==> config.mk <==
export PLATFORM = ihp-sg13g2
export DESIGN_NAME = simon_game_core
export DESIGN_NICKNAME = d
export VERILOG_FILES = /design/src/rtl/simon_game_core.sv
export SDC_FILE = /design/constraint.sdc
export NUM_CORES = 1
export LEC_CHECK = 0
export ABC_CLOCK_PERIOD_IN_PS = 1800
export BUFFER_PORTS_ARGS = -buffer_cell sg13g2_buf_2
export CORE_MARGIN = 30
export CORE_UTILIZATION = 35
export DETAILED_ROUTE_END_ITERATION = 6
export PLACE_DENSITY = 0.58
export SYNTH_ARGS = -nofsm -noshare
export SYNTH_HDL_FRONTEND = slang
export SYNTH_SLANG_ARGS = --single-unit
==> constraint.sdc <==
create_clock -name clk -period 1.8 [get_ports clk]
set_input_delay 0.36 -clock clk [delete_from_list [all_inputs] [get_ports clk]]
set_output_delay 0.36 -clock clk [all_outputs]
set_load 0.1 [all_outputs]
==> src/rtl/simon_game_core.sv <==
// Simon memory-game controller: replays an LFSR-generated key sequence on LEDs, then
// checks the player's presses round by round, with timeout, multi-key loss and a win state.
module simon_game_core #(
  parameter int NUM_KEYS      = 4,
  parameter int MAX_ROUNDS    = 99,
  parameter int SCORE_W       = 8,
  parameter int SHOW_TICKS    = 32,
  parameter int GAP_TICKS     = 8,
  parameter int TIMEOUT_TICKS = 4095
) (
  input  logic                clk,
  input  logic                rst,
  input  logic                tick,
  input  logic [NUM_KEYS-1:0] keys,
  output logic [NUM_KEYS-1:0] key_leds,
  output logic                play_led,
  output logic [SCORE_W-1:0]  round,
  output logic [SCORE_W-1:0]  high_score,
  output logic                game_over,
  output logic                win
);

  localparam int KW    = (NUM_KEYS > 1) ? $clog2(NUM_KEYS) : 1;
  localparam int TMAX1 = (SHOW_TICKS > GAP_TICKS) ? SHOW_TICKS : GAP_TICKS;
  localparam int TMAX  = (TMAX1 > TIMEOUT_TICKS) ? TMAX1 : TIMEOUT_TICKS;
  localparam int TW    = $clog2(TMAX + 1);

  typedef enum logic [2:0] {IDLE, SHOW_ON, SHOW_GAP, PLAY, LOST, WIN} state_t;

  state_t              state, state_nx;
  logic [15:0]         lfsr, lfsr_nx, seed, seed_nx, ctr;
  logic [SCORE_W-1:0]  round_q, round_nx, idx, idx_nx, hs_nx;
  logic [TW-1:0]       tcnt, tcnt_nx;
  logic [NUM_KEYS-1:0] keys_q;
  logic                press, valid;
  logic [KW-1:0]       kidx, elem;

  // x^16+x^14+x^13+x^11+1, right-shifting Fibonacci form
  function automatic logic [15:0] lfsr_step(input logic [15:0] l);
    logic fb;
    fb = l[0] ^ l[2] ^ l[3] ^ l[5];
    return {fb, l[15:1]};
  endfunction

  function automatic logic [SCORE_W-1:0] best(input logic [SCORE_W-1:0] a,
                                              input logic [SCORE_W-1:0] b);
    return (a > b) ? a : b;
  endfunction

  function automatic logic [NUM_KEYS-1:0] onehot(input logic [KW-1:0] i);
    return NUM_KEYS'(1) << i;
  endfunction

  assign press = (keys != '0) && (keys_q == '0);
  assign valid = (keys != '0) && ((keys & (keys - NUM_KEYS'(1))) == '0);
  assign elem  = lfsr[KW-1:0];

  always_comb begin
    kidx = '0;
    for (int i = 0; i < NUM_KEYS; i++)
      if (keys[i]) kidx = KW'(i);
  end

  always_comb begin
    state_nx = state;
    lfsr_nx  = lfsr;
    seed_nx  = seed;
    round_nx = round_q;
    idx_nx   = idx;
    tcnt_nx  = tcnt;
    hs_nx    = high_score;
    case (state)
      IDLE, LOST, WIN: begin
        if (press) begin
          seed_nx  = ctr | 16'h1;
          lfsr_nx  = ctr | 16'h1;
          round_nx = SCORE_W'(1);
          idx_nx   = '0;
          state_nx = SHOW_ON;
        end
      end
      SHOW_ON: begin
        if (tick) begin
          if (tcnt == TW'(SHOW_TICKS - 1)) state_nx = SHOW_GAP;
          else                             tcnt_nx  = tcnt + TW'(1);
        end
      end
      SHOW_GAP: begin
        if (tick) begin
          if (tcnt == TW'(GAP_TICKS - 1)) begin
            if (idx + SCORE_W'(1) == round_q) begin
              lfsr_nx  = seed;
              idx_nx   = '0;
              state_nx = PLAY;
            end else begin
              lfsr_nx  = lfsr_step(lfsr);
              idx_nx   = idx + SCORE_W'(1);
              state_nx = SHOW_ON;
            end
          end else begin
            tcnt_nx = tcnt + TW'(1);
          end
        end
      end
      PLAY: begin
        // a press outranks a simultaneous tick, so it can never time out
        if (press) begin
          tcnt_nx = '0;
          if (!valid || kidx != elem) begin
            state_nx = LOST;
          end else if (idx + SCORE_W'(1) < round_q) begin
            idx_nx  = idx + SCORE_W'(1);
            lfsr_nx = lfsr_step(lfsr);
          end else if (round_q == SCORE_W'(MAX_ROUNDS)) begin
            state_nx = WIN;
          end else begin
            round_nx = round_q + SCORE_W'(1);
            lfsr_nx  = seed;
            idx_nx   = '0;
            state_nx = SHOW_ON;
          end
        end else if (tick) begin
          if (tcnt == TW'(TIMEOUT_TICKS - 1)) state_nx = LOST;
          else                                tcnt_nx  = tcnt + TW'(1);
        end
      end
      default: state_nx = IDLE;
    endcase
    if (state_nx != state) tcnt_nx = '0;
    if (state_nx == LOST && state != LOST) hs_nx = best(high_score, round_q - SCORE_W'(1));
    if (state_nx == WIN && state != WIN)   hs_nx = best(high_score, round_q);
  end

  always_ff @(posedge clk) begin
    if (rst) begin
      state      <= IDLE;
      lfsr       <= 16'hACE1;
      seed       <= 16'h0;
      ctr        <= 16'h0;
      round_q    <= '0;
      idx        <= '0;
      tcnt       <= '0;
      high_score <= '0;
      keys_q     <= '0;
    end else begin
      state      <= state_nx;
      lfsr       <= lfsr_nx;
      seed       <= seed_nx;
      ctr        <= ctr + 16'h1;
      round_q    <= round_nx;
      idx        <= idx_nx;
      tcnt       <= tcnt_nx;
      high_score <= hs_nx;
      keys_q     <= keys;
    end
  end

  always_comb begin
    key_leds = '0;
    if (state == SHOW_ON)   key_leds = onehot(elem);
    else if (state == PLAY) key_leds = keys;
  end

  assign play_led  = (state == PLAY);
  assign round     = round_q;
  assign game_over = (state == LOST);
  assign win       = (state == WIN);

endmodule
==> results of run 1 <==
## power breakdown
part | switching, W | total (W) | internal (W)
registers | 0.0000242 | 0.00281 | 0.00279
clock network | 0.000667 | 0.00207 | 0.00140
logic | 0.000249 | 0.000421 | 0.000171
total | 0.000941 | 0.00530 | 0.00436
## through the flow
step / hold slack (ns) / utilization / TNS, ns / power [W] / std cells
after floorplan: 0.271 / - / -1.00 / 0.00311 / 841
after global placement: 0.286 / 0.413 / -2.56 / 0.00320 / 985
after detailed placement: 0.288 / 0.413 / -5.69 / 0.00320 / 985
after CTS: 0.231 / 0.454 / -1.81 / 0.00534 / 1035
after global routing: 0.241 / 0.460 / -14.74 / 0.00547 / 1049
final: 0.259 / 0.460 / -4.84 / 0.00530 / 1049
## cells by family (layout without fill, tap and decap cells)
| group | count (synthesis) | in the layout | synth area share |
|---|---|---|---|
| muxes | 3 | 3 | 0.00501 |
| other | 1 | 91 | 0.000668 |
| DFF | 91 | 91 | 0.410 |
| xor gates and xnor gates | 35 | 35 | 0.0468 |
| AOI/OAI and AO/OA | 143 | 143 | 0.139 |
| and+or+nand+nor | 379 | 379 | 0.319 |
| buffers and inverters | 99 | 307 | 0.0798 |
## cells in the mapped netlist (all sizes together)
library cell / count / share of area
a221oi: 23 / 0.031
and4: 3 / 0.0040
or2: 10 / 0.0083
xnor2: 20 / 0.027
a21oi: 51 / 0.044
nor4: 16 / 0.018
and2: 25 / 0.021
a21o: 7 / 0.0082
o21ai: 37 / 0.031
nand3b: 9 / 0.011
nand3: 27 / 0.023
xor2: 15 / 0.020
a22oi: 25 / 0.025
nor2: 84 / 0.057
buf: 71 / 0.066
nand2: 75 / 0.051
dfrbpq: 91 / 0.41
nand2b: 20 / 0.017
or4: 13 / 0.017
or3: 11 / 0.013
nor3: 25 / 0.021
nand4: 20 / 0.020
and3: 14 / 0.016
tiehi: 1 / 0.00067
inv: 28 / 0.014
nor2b: 27 / 0.023
mux2: 3 / 0.0050
## layer usage
metal,share of wire,wire (µm),track usage
Metal5,0,0,0
Metal4,0.021,471,0.00134
Metal3,0.44,9850,0.0873
Metal2,0.53,11800,0.130
## state kept, by name, summed over array words and instances, names as in the netlist
register	flops
idx	8
keys_q	4
high_score	8
ctr	16
state	3
seed	16
lfsr	16
tcnt	12
round	8
## what timing repair did
| item | in CTS | in global routing |
|---|---|---|
| setup buffers | 20 | 14 |
| pin swaps | 68 | 24 |
| endpoints found under the setup margin | 52 | 54 |
| gates resized for setup | 52 | 17 |
## layout make-up
type                            instances  share of cell area
Tie cell                               91              0.0470
Clock inverter                          5             0.00194
Multi-Input combinational cell        560               0.413
Sequential cell                        91               0.319
Clock buffer                           27              0.0585
Timing Repair Buffer                  247               0.148
Inverter                               28              0.0118
## worst max path at each step
stage | startpoint | to | slack (ns) | cells after the start
after floorplan | round[5] | idx[6] | -0.07 | 13
after global placement | keys[1] | tcnt[10] | -0.08 | 13
after detailed placement | idx[3] | high_score[0] | -0.16 | 12
after CTS | idx[2] | high_score[0] | -0.07 | 12
after global routing | idx[2] | high_score[3] | -0.35 | 13
final | idx[2] | high_score[3] | -0.15 | 13
==> summary.md, run 1 <==
| Metric | Value |
|---|---|
| Routed via count | a little under 6,000 |
| Slew margin rel. | 0.901 |
| CP max stage delay | between 0.2 and 0.25 ns |
| 1st-iter DRT viols | 277 |
| Crit Path Max Fanout | 6 |
| Worst reg2reg path startpoint | idx[2] |
| Initial antenna violation count | 0 |
| Routability cong. | approximately 0.47 |
| N_taps | 0 |
| Clock Tree Buf Depth | 2 |
| Die area | around 0.056 mm² |
| Delay-heaviest family, CP | simple AND/OR/NAND/NOR gates |
| Vias/cell | between 5 and 6 |
| Peak supply drop | between 10 and 15 mV |
| Multi-input gate area | 0.00580 mm² |
| YS warnings | 1 |
| Drt total wl | approximately 22,000 µm |
| H-tree Lvls | 4 |
| Startpoint Class | flip-flop |
| CP required | between 1.5 and 2 ns |
| I/O pin cnt | 30 |
| Failing checks | max-fanout violations, negative setup slack |
| Synth Instances | roughly 750 |
| Fin crit share | 1.08 |
| LEAKAGE | around 1100 nW |
| Pins Over Slew Limit | 0 |
| Nets | approximately 1,000 |
| Commonest non-fill, non-tap cell in the layout | buf_1 |
| Worst R2R Setup Slack | -0.15 ns |
| Pwr per Cell Area | 378 mW/mm² |
| First-pass GRT wire length | about 35,000 µm |
| Mean routed wirelength per cell | ~21 µm |
| Max_cap viols | 0 |
| Pre-CTS WS | -0.160 ns |
| Mean post-synth cell area | roughly 14 µm² |
| Largest net degree at the start of global routing | 17 |
| RR Endpoint | high_score[3] |
| Share of cells above drive strength 1 | 0.153 |
| Final Setup Violations | 50 |
| Root Buffer | buf_8 |
| Seq/Total Area, Yosys | 0.410 |
| Max stage delay cell, worst path | a221oi_1 |
| Status | complete, but fails checks |
| Worst Path Buf+Inv | 4 |
| Crit path capture type | flip-flop |
| Buffers on Ports | 29 |
| Cell breakdown of the critical path | nand4_1, buf_4, o21ai_1, nand4_1, a221oi_1, buf_2, nor4_2, nor4_2, nor4_2, buf_2, buf_2, or4_1, nand3_1 |
| Skew final | between 0.01 and 0.015 ns |
| Min-Delay Path Class | in -> reg |
| Register area | approximately 0.0045 mm² |
| WHS Endpoint | keys_q[3] |
| Number of diodes | 0 |
| Max-fanout violation count | 1 |
| Final worst slack | -0.150 ns |
| CTS tree | built |
| Worst EP arrival | ~2.1 ns |
| Post-synth cell types | 35 |
| Fillcell total | between 1,500 and 2,000 |
| Clock transition at path regs | roughly 0.030 ns |
| Period minus WS final | roughly 2.0 ns |
| CP Class | reg -> reg |
| Worst hold path depth | 2 |
| Hold Fails Final Rpt | 0 |
| Cts bufs inserted | 17 |
| Clock Sinks | 91 |
| Die span in x | between 200 and 250 µm |
| Worst hold start | keys[3] |
| Initial Util | 0.356 |
| Tot GR Track Use | 0.0535 |
| DRC violations left | 0 |
| Commonest non-fill, non-tap cells in the layout | buf_1 (185), tiehi (91), dfrbpq_1 (79) |
| CTS Hold Bufs | 0 |
| Skew-Pair Late Insertion Delay | 0.30 ns |
| Gr ovfl total | 0 |
| Die extent in y | between 200 and 250 µm |
| # rows | 46 |
| Cells on worst reg2reg path | 13 |
| #FFs+latches synth | 91 |
| Area delta synth->final | 29.2% |
| Placed Area | ~0.013 mm² |
| TritonRoute pass-1 iters | 4 |
| Design area | approximately 0.014 mm² |
| ANT nets after route | 0 |
| Synthesized cell area | roughly 0.011 mm² |
| Vias in the first global route | between 5,000 and 6,000 |
| Worst slew pin tran | 0.249 ns |
| F_max | approximately 0.51 GHz |
| Setup repair after global routing missed its margin | yes |
| DP HPWL | approximately 17,000 µm |
| Core ar. | about 0.03 mm² |
Note: power is estimated with default switching activity, not from simulation.
==> inputs of run 2 (changes only) <==
--- a/config.mk
+++ b/config.mk
@@ -11,6 +11,7 @@
 export CORE_UTILIZATION = 35
 export DETAILED_ROUTE_END_ITERATION = 6
 export PLACE_DENSITY = 0.58
+export SETUP_SLACK_MARGIN = 0.2
 export SYNTH_ARGS = -nofsm -noshare
 export SYNTH_HDL_FRONTEND = slang
 export SYNTH_SLANG_ARGS = --single-unit
==> run 2 against run 1 <==
  * The flow still finishes with violations (max-fanout violations, negative setup slack)
  * Design area is 4.3% higher
  * Register-to-register slack worse by 0.03 ns
  * Sequential cell count stayed put
  * Combinational power hardly changed
  * Critical path depth is 3 higher
  * Non-clock buffer count is 24 higher
  * Worst hold slack worse by 0.029 ns
==> summary.md, run 2 (same netlist as run 1, synthesis figures left out) <==
| Metric | Value |
|---|---|
| Clock transition at path regs | around 0.030 ns |
| 1st-iter DRT viols | 256 |
| CTS tree | built |
| Clock Tree Buf Depth | 2 |
| Crit path capture type | flip-flop |
| Final worst slack | -0.179 ns |
| Min-Delay Path Class | in -> reg |
| Die area | roughly 0.056 mm² |
| I/O pin cnt | 30 |
| Initial Util | 0.356 |
| Die span in x | 236 µm |
| Core ar. | approximately 0.03 mm² |
| Number of diodes | 0 |
| DP HPWL | between 15,000 and 20,000 µm |
| Commonest non-fill, non-tap cell in the layout | buf_1 |
| Crit Path Max Fanout | 8 |
| Max_cap viols | 0 |
| Hold slack | 0.230 ns |
| N_taps | 0 |
| DRC violations left | 0 |
| Root Buffer | buf_8 |
| CP Class | reg -> reg |
| CP required | slightly below 2 ns |
| First-pass GRT wire length | between 30,000 and 40,000 µm |
| Comb power frac | 0.079 |
| CTS Hold Bufs | 0 |
| H-tree Lvls | 4 |
| Pre-CTS WS | -0.293 ns |
| Worst reg2reg path startpoint | idx[2] |
| Worst EP arrival | between 2 and 2.5 ns |
| Initial antenna violation count | 0 |
| Largest net degree at the start of global routing | 17 |
| Area delta synth->final | 34.8% |
| Clock Sinks | 91 |
| Fillcell total | approximately 1,900 |
| Startpoint Class | flip-flop |
| Sequential Power Share | 0.528 |
| Routability cong. | 0.470 |
| Skew final | ~0.013 ns |
| Peak supply drop | 25.5 mV |
| TritonRoute pass-1 iters | 4 |
| Vias in the first global route | between 6,000 and 7,000 |
| Nets | 1,067 |
| Period minus WS final | approximately 2.0 ns |
| Clk pwr share | 0.393 |
| Tot GR Track Use | 0.0557 |
| Commonest non-fill, non-tap cells in the layout | buf_1 (198), tiehi (91), dfrbpq_1 (78) |
| Gr ovfl total | 0 |
| Hold Fails Final Rpt | 0 |
| Slew margin rel. | 0.882 |
| Fin crit share | 1.10 |
| Worst hold start | rst |
| Mean routed wirelength per cell | 21.6 µm |
| Int Power | around 0.0044 W |
| Cts bufs inserted | 17 |
| Pwr per Cell Area | approximately 360 mW/mm² |
| # rows | 46 |
| Failing checks | max-fanout violations, negative setup slack |
| Worst slew pin tran | 0.295 ns |
| Sw Share | 0.181 |
| Switching power | 0.000964 W |
| Routed via count | between 5,000 and 6,000 |
| LEAKAGE | ~1100 nW |
| CP Launch Point | idx[2] |
| Max-fanout violation count | 1 |
| ANT nets after route | 0 |
| Share of cells above drive strength 1 | 0.176 |
| Pins Over Slew Limit | 0 |
| Regs by FF count | ctr (16), lfsr (16), seed (16) |
| Skew-Pair Late Insertion Delay | ~0.3 ns |
| Buffers on Ports | 29 |
| Setup repair after global routing missed its margin | yes |
| Design area | about 0.015 mm² |
| Worst R2R Setup Slack | -0.18 ns |
| Final Setup Violations | 52 |
| Placed Area | 0.0128 mm² |
| Status | complete, but fails checks |
| Vias/cell | between 5 and 6 |
| F_max | 0.505 GHz |
| Die extent in y | approximately 240 µm |
| Drt total wl | about 23,000 µm |
## run 2: changes by cell type in the layout (fill, tap and decap cells not counted), moves of 4 or more
cell and change:
buf_1 +13, buf_16 +4, buf_2 -6, buf_8 +14
nand2_1 -4, nand2_2 +4, nor2_1 -9, nor2_2 +9
## run 2: what timing repair did
item / in CTS / in global routing
setup endpoints to repair: 57 / 70
resized for setup: 47 / 39
setup buffers: 23 / 30
pin swaps: 41 / 38
## run 2: final cells by class
type,instances,area (µm²),area share
tie cells,91,660,0.0451
repair buffers,271,2620,0.179
inverters,28,165,0.0113
flip-flops and latches,91,4480,0.306
clock inverters,5,27.2,0.00186
clock buffers,27,822,0.0561
multi-input cells,560,5870,0.401
## run 2: path summary, 6_finish.rpt
path / end / depth (start not counted)
max: idx[4] / 16
min: state[0] / 2
max reg2reg: idx[4] / 16
min reg2reg: seed[0] / 2
## run 2: worst max-delay path, stage by stage, from the launching register on
cell and delay, ns:
dfrbpq_1 0.18, buf_2 0.09, and4_1 0.19, nand4_1 0.13, buf_1 0.10, buf_1 0.07, a221oi_1 0.14, buf_2 0.12
or3_1 0.12, a221oi_1 0.10, buf_2 0.12, buf_8 0.08, buf_4 0.07, buf_8 0.08, and2_1 0.08, o21ai_1 0.12
a21oi_2 0.08
## run 2: power groups by stage
stage,sequential (W),clock (W),combinational (W)
after detailed placement,0.00284,0,0.000372
final,0.00282,0.00209,0.000423
after global routing,0.00282,0.00223,0.000467
after global placement,0.00284,0,0.000370
after CTS,0.00281,0.00214,0.000399
after floorplan,0.00283,0,0.000285
## run 2: routing by layer
metal | vias to the layer above | wire length [µm] | global-route usage
Metal1 | 3219 | - | -
Metal2 | 2604 | 12900 | 0.139
Metal3 | 90 | 9930 | 0.0892
Metal4 | 0 | 430 | 0
Metal5 | - | 0 | 0
## run 2: stage by stage
| stage | power [W] | cells | setup TNS [ns] | utilization |
|---|---|---|---|---|
| finish | 0.00533 | 1073 | -6.55 | 0.479 |
| detailed placement | 0.00321 | 988 | -10.58 | 0.420 |
| global route | 0.00551 | 1073 | -12.41 | 0.479 |
| global placement | 0.00321 | 988 | -8.10 | 0.420 |
| CTS | 0.00536 | 1043 | -3.55 | 0.464 |
| floorplan | 0.00312 | 841 | -0.975 | - |
